**src/rtl/mod_pkg.sv**
```systemverilog
// Shared defaults and FSM encoding for the remainder issue/writeback controller.
// Latency: n/a (types and constants only).
// Backpressure: n/a.
package mod_pkg;

    localparam int WIDTH      = 32;
    localparam int REG_ADDR_W = 5;
    localparam int LAT_W      = 16;

    typedef enum logic [1:0] {
        IDLE = 2'd0,
        RUN  = 2'd1,
        HOLD = 2'd2
    } state_t;

endpackage

```
**src/rtl/sat_cnt.sv**
```systemverilog
// Saturating up-counter with a load-to-one input, used to time issue-to-writeback latency.
// Latency: registered count; cnt_nxt_o is the combinational next value.
// Backpressure: none; load_i has priority over inc_i.
//
// Ports:
//   clk_i, rst_i  rising-edge clock, synchronous active-high reset
//   load_i        force the count to 1 at the next edge
//   inc_i         add 1 at the next edge, sticking at all-ones
//   cnt_nxt_o     value the counter takes at the next edge
module sat_cnt #(
    parameter int LAT_W = mod_pkg::LAT_W
) (
    input  logic             clk_i,
    input  logic             rst_i,
    input  logic             load_i,
    input  logic             inc_i,
    output logic [LAT_W-1:0] cnt_nxt_o
);

    localparam logic [LAT_W-1:0] CNT_MAX = '1;

    logic [LAT_W-1:0] cnt_q;
    logic [LAT_W-1:0] cnt_d;

    always_comb begin
        cnt_d = cnt_q;
        if (load_i) begin
            cnt_d = LAT_W'(1);
        end else if (inc_i && (cnt_q != CNT_MAX)) begin
            cnt_d = cnt_q + LAT_W'(1);
        end
    end

    always_ff @(posedge clk_i) begin
        if (rst_i) begin
            cnt_q <= '0;
        end else begin
            cnt_q <= cnt_d;
        end
    end

    // Exposing the next value lets a capturing register include the
    // increment of the very edge on which it captures.
    assign cnt_nxt_o = cnt_d;

endmodule

```
**src/rtl/mod_issue.sv**
```systemverilog
// Issue/writeback controller in front of the multi-cycle mod unit; bypasses B == 0.
// Latency: accept-to-Wb_Valid is 1 cycle for B == 0, else (mod unit cycles + 1); all outputs registered/state-decoded.
// Backpressure: one op in flight; Req_Ready only in IDLE, result held in HOLD until Wb_Ready.
//
// Ports:
//   Clk, Reset                         clock, synchronous active-high reset
//   Req_Valid/Req_Ready, Req_A/B/Rd    request handshake and operands
//   Mod_En, Mod_A/B, Mod_Result/We     launch and completion interface of the mod unit
//   Wb_Valid/Wb_Ready, Wb_Data/Rd      register-file writeback handshake
//   Wb_Div_Zero                        result is the dividend passed through for B == 0
//   Last_Lat                           accept-to-writeback cycles of the last op, saturating
module mod_issue #(
    parameter int WIDTH      = mod_pkg::WIDTH,
    parameter int REG_ADDR_W = mod_pkg::REG_ADDR_W,
    parameter int LAT_W      = mod_pkg::LAT_W
) (
    input  logic                  Clk,
    input  logic                  Reset,
    input  logic                  Req_Valid,
    output logic                  Req_Ready,
    input  logic [WIDTH-1:0]      Req_A,
    input  logic [WIDTH-1:0]      Req_B,
    input  logic [REG_ADDR_W-1:0] Req_Rd,
    output logic                  Mod_En,
    output logic [WIDTH-1:0]      Mod_A,
    output logic [WIDTH-1:0]      Mod_B,
    input  logic [WIDTH-1:0]      Mod_Result,
    input  logic                  Mod_We,
    output logic                  Wb_Valid,
    input  logic                  Wb_Ready,
    output logic [WIDTH-1:0]      Wb_Data,
    output logic [REG_ADDR_W-1:0] Wb_Rd,
    output logic                  Wb_Div_Zero,
    output logic [LAT_W-1:0]      Last_Lat
);

    import mod_pkg::*;

    state_t                  state_q,    state_d;
    logic [WIDTH-1:0]        mod_a_q,    mod_a_d;
    logic [WIDTH-1:0]        mod_b_q,    mod_b_d;
    logic [WIDTH-1:0]        wb_data_q,  wb_data_d;
    logic [REG_ADDR_W-1:0]   wb_rd_q,    wb_rd_d;
    logic                    wb_dz_q,    wb_dz_d;
    logic [LAT_W-1:0]        last_lat_q, last_lat_d;

    logic                    lat_load;
    logic                    lat_inc;
    logic [LAT_W-1:0]        lat_nxt;

    sat_cnt #(
        .LAT_W (LAT_W)
    ) u_lat_cnt (
        .clk_i     (Clk),
        .rst_i     (Reset),
        .load_i    (lat_load),
        .inc_i     (lat_inc),
        .cnt_nxt_o (lat_nxt)
    );

    always_comb begin
        state_d    = state_q;
        mod_a_d    = mod_a_q;
        mod_b_d    = mod_b_q;
        wb_data_d  = wb_data_q;
        wb_rd_d    = wb_rd_q;
        wb_dz_d    = wb_dz_q;
        last_lat_d = last_lat_q;
        lat_load   = 1'b0;
        lat_inc    = 1'b0;

        case (state_q)
            IDLE: begin
                if (Req_Valid) begin
                    mod_a_d  = Req_A;
                    mod_b_d  = Req_B;
                    wb_rd_d  = Req_Rd;
                    lat_load = 1'b1;
                    if (Req_B != '0) begin
                        state_d = RUN;
                    end else begin
                        // The mod unit never terminates on a zero divisor,
                        // so the dividend is returned without launching it.
                        wb_data_d  = Req_A;
                        wb_dz_d    = 1'b1;
                        last_lat_d = lat_nxt;
                        state_d    = HOLD;
                    end
                end
            end
            RUN: begin
                lat_inc = 1'b1;
                if (Mod_We) begin
                    wb_data_d  = Mod_Result;
                    wb_dz_d    = 1'b0;
                    // lat_nxt already counts the completion edge itself.
                    last_lat_d = lat_nxt;
                    state_d    = HOLD;
                end
            end
            HOLD: begin
                if (Wb_Ready) begin
                    state_d = IDLE;
                end
            end
            default: begin
                state_d = IDLE;
            end
        endcase
    end

    always_ff @(posedge Clk) begin
        if (Reset) begin
            state_q    <= IDLE;
            mod_a_q    <= '0;
            mod_b_q    <= '0;
            wb_data_q  <= '0;
            wb_rd_q    <= '0;
            wb_dz_q    <= 1'b0;
            last_lat_q <= '0;
        end else begin
            state_q    <= state_d;
            mod_a_q    <= mod_a_d;
            mod_b_q    <= mod_b_d;
            wb_data_q  <= wb_data_d;
            wb_rd_q    <= wb_rd_d;
            wb_dz_q    <= wb_dz_d;
            last_lat_q <= last_lat_d;
        end
    end

    assign Req_Ready   = (state_q == IDLE);
    assign Mod_En      = (state_q == RUN);
    assign Wb_Valid    = (state_q == HOLD);
    assign Mod_A       = mod_a_q;
    assign Mod_B       = mod_b_q;
    assign Wb_Data     = wb_data_q;
    assign Wb_Rd       = wb_rd_q;
    assign Wb_Div_Zero = wb_dz_q;
    assign Last_Lat    = last_lat_q;

endmodule

```
**config.mk**
```make
export PLATFORM = asap7
export DESIGN_NAME = mod_issue
export DESIGN_NICKNAME = d
export VERILOG_FILES = /design/src/rtl/mod_pkg.sv /design/src/rtl/sat_cnt.sv /design/src/rtl/mod_issue.sv
export SDC_FILE = /design/constraint.sdc
export NUM_CORES = 1
export LEC_CHECK = 0
export BUFFER_PORTS_ARGS = -buffer_cell BUFx2_ASAP7_75t_R
export CAP_MARGIN = 0
export CORE_AREA = 0.8 0.8 16.5 12
export CORNER = BC
export CTS_BUF_LIST = BUFx16f_ASAP7_75t_R
export CTS_CLUSTER_SIZE = 8
export DETAILED_ROUTE_END_ITERATION = 10
export DIE_AREA = 0 0 17.3 12.8
export PLACE_DENSITY = 0.89
export SYNTH_ARGS = -nofsm -noshare
export SYNTH_HDL_FRONTEND = slang
export SYNTH_SLANG_ARGS = --single-unit
```
**constraint.sdc**
```tcl
# times in ps, capacitances in fF
create_clock -name Clk -period 240 [get_ports Clk]
set_input_delay 36 -clock Clk [delete_from_list [all_inputs] [get_ports Clk]]
set_output_delay 36 -clock Clk [all_outputs]
set_load 2 [all_outputs]
```
==> results of run 1 <==
-- worst max-delay path, cell delays in order, from the launching register on --
cell,delay (ps)
DFFHQNx2,52
BUFx3,21
NAND2x2,18
INVx1,12
BUFx3,21
BUFx2,19
-- stage by stage --
| step | instance area, um2 | setup slack (ps) | std cells | util [%] | power [mW] |
|---|---|---|---|---|---|
| detailed placement | 105 | 7.28 | 955 | 60.6 | 1.38 |
| global placement | 105 | 9.56 | 955 | 60.6 | 1.38 |
| finish | 112 | 9.13 | 985 | 64.7 | 2.53 |
| floorplan | 87.7 | 22.6 | 674 | - | 1.25 |
| CTS | 112 | 4.47 | 985 | 64.7 | 2.54 |
| global route | 112 | 2.15 | 985 | 64.7 | 2.58 |
-- worst max-delay path by stage --
stage | startpoint | end | slack, ps | depth (start not counted)
finish | state_q[1]$_SDFFE_PP0P_ | Mod_En | 9 | 5
global route | state_q[1]$_SDFFE_PP0P_ | Mod_En | 2 | 5
CTS | state_q[1]$_SDFFE_PP0P_ | Mod_En | 4 | 5
detailed placement | Req_B[3] | Wb_Data[16]$_SDFFE_PP0P_ | 7 | 7
global placement | Req_B[3] | Wb_Data[18]$_SDFFE_PP0P_ | 10 | 7
floorplan | u_lat_cnt.cnt_q[0]$_SDFF_PP0_ | Last_Lat[12]$_SDFFE_PP0P_ | 23 | 7
-- logic make-up (layout without fill, tap and decap cells) --
family                 count (synthesis)  in the layout  synth area share [%]
buffers and inverters                182            411                  11.4
flip-flops                           136            136                  45.2
AO/OA/AOI/OAI                        158            158                  22.1
AND/OR/NAND/NOR                      192            192                  20.2
XOR/XNOR                               6              6                  1.10
-- power by group --
group	internal (mW)	total (mW)	switching [mW]	leakage, nW
Sequential	0.935	0.952	0.0166	22.1
Clock	0.773	1.17	0.393	6.83
Combinational	0.224	0.413	0.189	46.3
Total	1.93	2.53	0.598	75.2
-- what timing repair did --
item,CTS,global route
gates cloned,0,0
endpoints found under the setup margin,1,1
pin swaps,0,0
gates resized for setup,1,1
hold buffers,0,0
-- cell type report --
type                       instances  area, um2
sequential                       136       39.7
fill                             870       61.3
multi-input combinational        356       38.1
timing repair buffer             250       19.2
tap                               82       2.39
inverter                         131       5.74
clock buffer                      20       6.42
clock inverter                    10      0.569
-- cells in the final DEF, fill, tap and decap left out, drive strengths merged, types with 4 or more instances in the layout --
master	n
AND3	12
OR5	4
AO221	32
NAND2	8
AND2	45
AO21	5
XOR2	4
INV	141
AND4	5
OR4	18
DFFHQN	136
OA211	103
AO32	7
OR3	9
BUF	270
OR2	75
NOR2	9
-- registers in the layout, summed over array words and instances (netlist names) --
register         count
state_q              2
Wb_Rd                5
Last_Lat            16
Mod_A               32
Wb_Data             32
Wb_Div_Zero          1
Mod_B               32
u_lat_cnt.cnt_q     16
-- per-layer routing --
metal / GRT usage (%) / up-vias / part of all wire [%]
M3: 21.3 / 639 / 43
M5: 3.89 / 2 / 5.2
M2: 26.4 / 3633 / 37
M6: 0 / 0 / 0
M1: - / 2724 / -
M7: 0 / - / 0
M4: 5.26 / 132 / 14
==> flow_summary.ini, run 1 <==
[status]
status = complete, no violations

[synth]
yosysWarnings = 1
synthArstFlopShare_pct = 0
yosys.area.top_type = DFFHQNx1
yosysTopAreaCellShare_pct = 45.2
synthTopCellsByCount = DFFHQNx1 (136), INVx1 (131), OA211x2 (103)
synth.avg_cell_area_um2 = 0.130
synth_most_common_cell = DFFHQNx1
ys_ff_latch = 136
ys.flop_type = DFFHQNx1
synth.distinct_cells = 32
synth-seq-area-share_pct = 45.2
synth_area_leaders = DFFHQNx1 (45%), OA211x2 (14%), OR2x2 (7.5%)
syn_nets = 780
synth_area_um2 = 87.7
synthCells = 674

[timing]
min_period_ps = 231
drv_slew = 0
hold_violations = 0
grt_setup_unrepaired = no
max_clock_freq_mhz = 4330
worstMarginPinSlew_ps = 92.3
hold_slack_ps = 6.14
fin_tns_setup_ps = 0
skew_ps = 5.07
post-route-period-util_pct = 96.2
setup_violations = 0
maxSlewHeadroom_pct = 71.2

[worst_hold_path]
hold_path.startpoint = Req_B[1]
holdPathEnd = Mod_B[1]$_SDFFE_PP0P_
min_path_type = input port to flop
holdPathStages = 2

[setup_path]
r2r_end = Last_Lat[14]$_SDFFE_PP0P_
crit_path_max_fanout = 11
cp.arrival_ps = 195
r2r_setup_slack_ps = 24
required_ps = 204
cp-start-kind = flop
endpoint_kind = primary output
crit_type = flop to primary output
r2r-start = u_lat_cnt.cnt_q[5]$_SDFF_PP0_
reg2reg_depth = 5

[route]
wl_m4_um = 298
drt_wl_total_mm = 2.11
drt_first_pass_iters = 5
vias = 7130
wl_m3_um = 915
via_per_inst = 7.24
wirelength_m2_um = 781
drt_iter0_drc = 229
ant_nets = 0
wire_per_inst_um = 2.14
drc = 0

[clocking]
htreeDepth = 4
cts_made_buffers = 17
cts_tree = done
clkSinkCount = 136
clk_pin_slew_ps = 9
clockBufferDepth = 2
cts_setup_buffers = 0
cts_root_buf = BUFx16f
insertion_delay_ps = 47

[final_layout]
drive_gt1_share_pct = 57.4
antennaDiodeCount = 0
fin_nets = 998
synthToLayoutAreaGrowth_pct = 27.8

[floorplan]
design.core.area_um2 = 173
rows = 41
ios = 227
dieArea_um2 = 221
die_h_um = 12.8
initial_core_util_pct = 50.6
die_w_um = 17.3

[grt]
grt_max_degree = 72
track_usage_pct = 11.5
overflow = 0
grt_pass1_wl_mm = 3.29
grt_pass1_vias = 6728

[job]
cap_violations = 0

[place]
dp_hpwl_mm = 1.55
place.gp.congestion = 0.558
portBuffers = 226

[power]
ir_worst_vdd_mv = 10.6
leakage_nw = 75.2
p_per_area_nw_per_um2 = 22600
(Power assumes the default switching activity.)
==> inputs of run 2 (changes only) <==
BUFFER_PORTS_ARGS = default   (was -buffer_cell BUFx2_ASAP7_75t_R)
CORE_AREA = 2 2 16.3 12.2   (was 0.8 0.8 16.5 12)
DIE_AREA = 0 0 18.3 14.2   (was 0 0 17.3 12.8)
DONT_BUFFER_PORTS = 1   (was default)
PLACE_DENSITY = 0.88   (was 0.89)
==> run 2 against run 1 <==
Net effect: worst setup slack worse by 3.4 ps; sequential cell count stayed put; clock skew is 0.29 ps lower; critical path type unchanged; critical endpoint unchanged.
==> flow_summary.ini, run 2 (synthesis results as in run 1) <==
[timing]
post-route-period-util_pct = 97.6
worstMarginPinSlew_ps = 136
fin_tns_setup_ps = 0
hold_violations = 0
grt_setup_unrepaired = no
skew_ps = 4.78
max_clock_freq_mhz = 4270
setup_violations = 0
drv_slew = 0
maxSlewHeadroom_pct = 57.4
min_period_ps = 234

[setup_path]
path_cells = BUFx3 -> INVx2 -> NAND2x1 -> INVx1 -> BUFx5 -> BUFx6f
crit_slowest_cell = DFFHQNx1
cp-start-kind = flop
worstSetupStartpoint = state_q[0]$_SDFFE_PP0P_
worstSetupEndpoint = Mod_En
reg2reg_depth = 5
r2r_end = Last_Lat[14]$_SDFFE_PP0P_
cp.arrival_ps = 198
r2r-start = u_lat_cnt.cnt_q[5]$_SDFF_PP0_
cp_slowest_stage_delay_ps = 39
crit_type = flop to primary output
endpoint_kind = primary output
required_ps = 204
r2r_setup_slack_ps = 18
crit_path_max_fanout = 33

[final_layout]
synthToLayoutAreaGrowth_pct = 14.0
final_cell_count_no_fill = 826
drive_gt1_share_pct = 48.5
final_common_cell = DFFHQNx1
final_cell_mix = DFFHQNx1 (136), INVx1 (132), OA211x2 (103)
antennaDiodeCount = 0
fin_nets = 845

[route]
drt_first_pass_iters = 4
vias = 6624
drc = 0
ant_nets = 0
wl_m3_um = 950
drt_wl_total_mm = 2.29
wl_m4_um = 390
drt_iter0_drc = 228
via_per_inst = 8.02
wirelength_m2_um = 724
wire_per_inst_um = 2.78

[floorplan]
ios = 227
die_w_um = 18.3
initial_core_util_pct = 61.8
dieArea_um2 = 260
rows = 37
die_h_um = 14.2
design.core.area_um2 = 142

[power]
leakage_nw = 66.4
power.total_mw = 2.39
ir_worst_vdd_mv = 8.19
p_per_area_nw_per_um2 = 23900

[clocking]
clkSinkCount = 136
clk_pin_slew_ps = 9
clockBufferDepth = 2
cts_tree = done
cts_root_buf = BUFx16f
htreeDepth = 4
cts_made_buffers = 17
insertion_delay_ps = 47

[grt]
overflow = 0
grt_max_degree = 72
grt_pass1_wl_mm = 3.38
track_usage_pct = 10.3
grt_pass1_vias = 6099

[place]
dp.cells = 721
dp_hpwl_mm = 1.68
portBuffers = 0
place.gp.congestion = 0.585

[job]
cap_violations = 0

[status]
status = complete, no violations

[worst_hold_path]
min_path_type = input port to flop
## run 2: worst min path at each step
stage,startpoint,endpoint,slack [ps],depth (start not counted)
after CTS,Req_A[6],Mod_A[6]$_SDFFE_PP0P_,0.02,1
after global routing,Req_Valid,state_q[0]$_SDFFE_PP0P_,3,2
final,Req_Valid,state_q[0]$_SDFFE_PP0P_,5,2
after detailed placement,Reset,state_q[1]$_SDFFE_PP0P_,32,1
after floorplan,Last_Lat[0]$_SDFFE_PP0P_,Last_Lat[0]$_SDFFE_PP0P_,42,2
after global placement,Reset,state_q[1]$_SDFFE_PP0P_,32,1
## run 2: final cells by class
| type | count | area [um2] |
|---|---|---|
| Fill cell | 638 | 41.9 |
| Clock inverter | 14 | 0.816 |
| Inverter | 131 | 5.76 |
| Sequential cell | 136 | 39.7 |
| Multi-Input combinational cell | 356 | 38.0 |
| Tap cell | 74 | 2.16 |
| Timing Repair Buffer | 97 | 7.77 |
| Clock buffer | 18 | 5.77 |
## run 2: critical path, delay by kind of cell (launching register included)
| kind | cells | cell delay [ps] |
|---|---|---|
| and+or+nand+nor | 1 | 14 |
| buffers and inverters | 5 | 83 |
| DFF | 1 | 39 |
## run 2: what timing repair did
item / CTS / global route
endpoints found under the hold margin: 71 / 4
hold buffers: 67 / 4
pin swaps: 1 / 0
setup endpoints to repair: 1 / 1
resized for setup: 2 / 3
setup buffers: 1 / 1
## run 2: routing by layer
metal  vias to the layer above  share of wire, %  GRT usage [%]
M1                        2420                 -              -
M2                        3404                32           19.8
M3                         637                41           18.4
M4                         159                17           7.48
M5                           4               9.9           5.48
M6                           0                 0              0
M7                           -                 0              0
## run 2: power breakdown
| group | switching (mW) | total [mW] | internal, mW |
|---|---|---|---|
| clock | 0.392 | 1.09 | 0.700 |
| combinational | 0.171 | 0.341 | 0.171 |
| sequential | 0.0166 | 0.952 | 0.936 |
| total | 0.579 | 2.39 | 1.81 |
## run 2: metrics by stage
stage | hold WS, ps | utilization [%] | instance area, um2 | worst slack, ps
after floorplan | 41.9 | - | 87.7 | 22.6
after global placement | 32.1 | 62.0 | 87.9 | 13.1
after detailed placement | 32.3 | 62.0 | 87.9 | 8.26
after CTS | 0.0171 | 70.1 | 99.5 | 3.60
after global routing | 3.29 | 70.5 | 100 | 1.68
final | 5.02 | 70.5 | 100 | 5.71
==> inputs of run 3 (changes only) <==
RECOVER_POWER = 100   (was default)
==> run 3 against run 2 <==
Net effect: cell count unchanged; combinational power about the same; non-clock buffer count unchanged; clock power about the same; worst setup slack worse by 0.51 ps; clock skew about the same; power about the same; die area unchanged; first-iteration DRC count down 0.44%; register-to-register slack worse by 13 ps; sequential power about the same; largest power group unchanged; critical endpoint is now Wb_Data[28]$_SDFFE_PP0P_.
==> flow_summary.ini, run 3 (synthesis results as in run 1) <==
[final_layout]
fillCellCount = 643
final_core_util_pct = 70.4
final_common_cell = DFFHQNx1
drive_gt1_share_pct = 48.5
antennaDiodeCount = 0
final_area_um2 = 99.8
final_cell_mix = DFFHQNx1 (136), INVx1 (132), OA211x2 (103)
fin_nets = 845
synthToLayoutAreaGrowth_pct = 13.8
final_cell_count_no_fill = 826

[timing]
setup_violations = 0
min_period_ps = 235
maxSlewHeadroom_pct = 43.2
skew_ps = 4.77
post-route-period-util_pct = 97.8
hold_slack_ps = 5.02
max_clock_freq_mhz = 4260
setup_ws_ps = 5.20
fin_tns_setup_ps = 0
drv_slew = 0
hold_violations = 0
worstMarginPinSlew_ps = 182
grt_setup_unrepaired = no

[floorplan]
design.core.area_um2 = 142
ios = 227
die_h_um = 14.2
initial_core_util_pct = 61.8
rows = 37
die_w_um = 18.3
dieArea_um2 = 260

[clocking]
cts_root_buf = BUFx16f
htreeDepth = 4
clkSinkCount = 136
cts_tree = done
clockBufferDepth = 2
insertion_delay_ps = 47
clk_pin_slew_ps = 9
cts_made_buffers = 17

[worst_hold_path]
min_path_type = input port to flop

[grt]
overflow = 0
grt_pass1_vias = 6099
grt_max_degree = 72
track_usage_pct = 10.3
grt_pass1_wl_mm = 3.38

[route]
wirelength_m2_um = 721
drt_first_pass_iters = 4
via_per_inst = 7.99
ant_nets = 0
wire_per_inst_um = 2.77
wl_m3_um = 943
drc = 0
drt_iter0_drc = 227
vias = 6599
drt_wl_total_mm = 2.29
wl_m4_um = 394

[place]
post-place-ws_ps = 8.26
portBuffers = 0
dp.cells = 721
dp_hpwl_mm = 1.68
dpl_cell_area_um2 = 87.9
place.gp.congestion = 0.585

[setup_path]
required_ps = 280
cp.arrival_ps = 275
r2r_setup_slack_ps = 5
crit_type = flop to flop
endpoint_kind = flop
crit_path_max_fanout = 33
cp-start-kind = flop

[power]
power.total_mw = 2.38
p_per_area_nw_per_um2 = 23900
ir_worst_vdd_mv = 8.18
leakage_nw = 66.1

[status]
status = complete, no violations

[job]
cap_violations = 0
[run 3: worst paths after layout]
kind | startpoint | endpoint | cells past startpoint
worst max-delay path | state_q[0]$_SDFFE_PP0P_ | Wb_Data[28]$_SDFFE_PP0P_ | 8
worst min-delay path | Req_Valid | state_q[0]$_SDFFE_PP0P_ | 2
worst max register to register | state_q[0]$_SDFFE_PP0P_ | Wb_Data[28]$_SDFFE_PP0P_ | 8
worst min register to register | Last_Lat[0]$_SDFFE_PP0P_ | Last_Lat[0]$_SDFFE_PP0P_ | 2
[run 3: where the power goes]
part           leakage (nW)  switching, mW  internal (mW)
sequential             22.1         0.0166          0.936
clock                  6.33          0.392          0.700
combinational          37.7          0.170          0.170
total                  66.1          0.578           1.81
[run 3: layout make-up]
| type | count | area (um2) | area share, % |
|---|---|---|---|
| Tap cell | 74 | 2.16 | 2.16 |
| Clock buffer | 18 | 5.77 | 5.78 |
| Timing Repair Buffer | 97 | 7.61 | 7.62 |
| Multi-Input combinational cell | 356 | 38.0 | 38.1 |
| Clock inverter | 14 | 0.816 | 0.818 |
| Sequential cell | 136 | 39.7 | 39.7 |
| Inverter | 131 | 5.76 | 5.77 |
[run 3: critical path, cell delays in order (launching register included)]
cell      delay [ps]
DFFHQNx1          37
BUFx3             18
INVx2             11
NAND2x1           10
BUFx2             18
BUFx2             31
AND2x2            32
AO221x1           22
OA211x2           26
[run 3: metal layers]
| layer | GRT usage, % | up-vias | part of all wire, % |
|---|---|---|---|
| M1 | - | 2420 | - |
| M2 | 19.8 | 3394 | 31 |
| M3 | 18.4 | 623 | 41 |
| M4 | 7.48 | 158 | 17 |
| M5 | 5.48 | 4 | 10 |
| M6 | 0 | 0 | 0 |
| M7 | 0 | - | 0 |
[run 3: what timing repair did]
action                     CTS  global route
setup buffers                1             1
gates resized for setup      2             3
hold endpoints to repair    71             4
hold buffers                67             4
setup endpoints to repair    1             1
pin swaps                    1             0
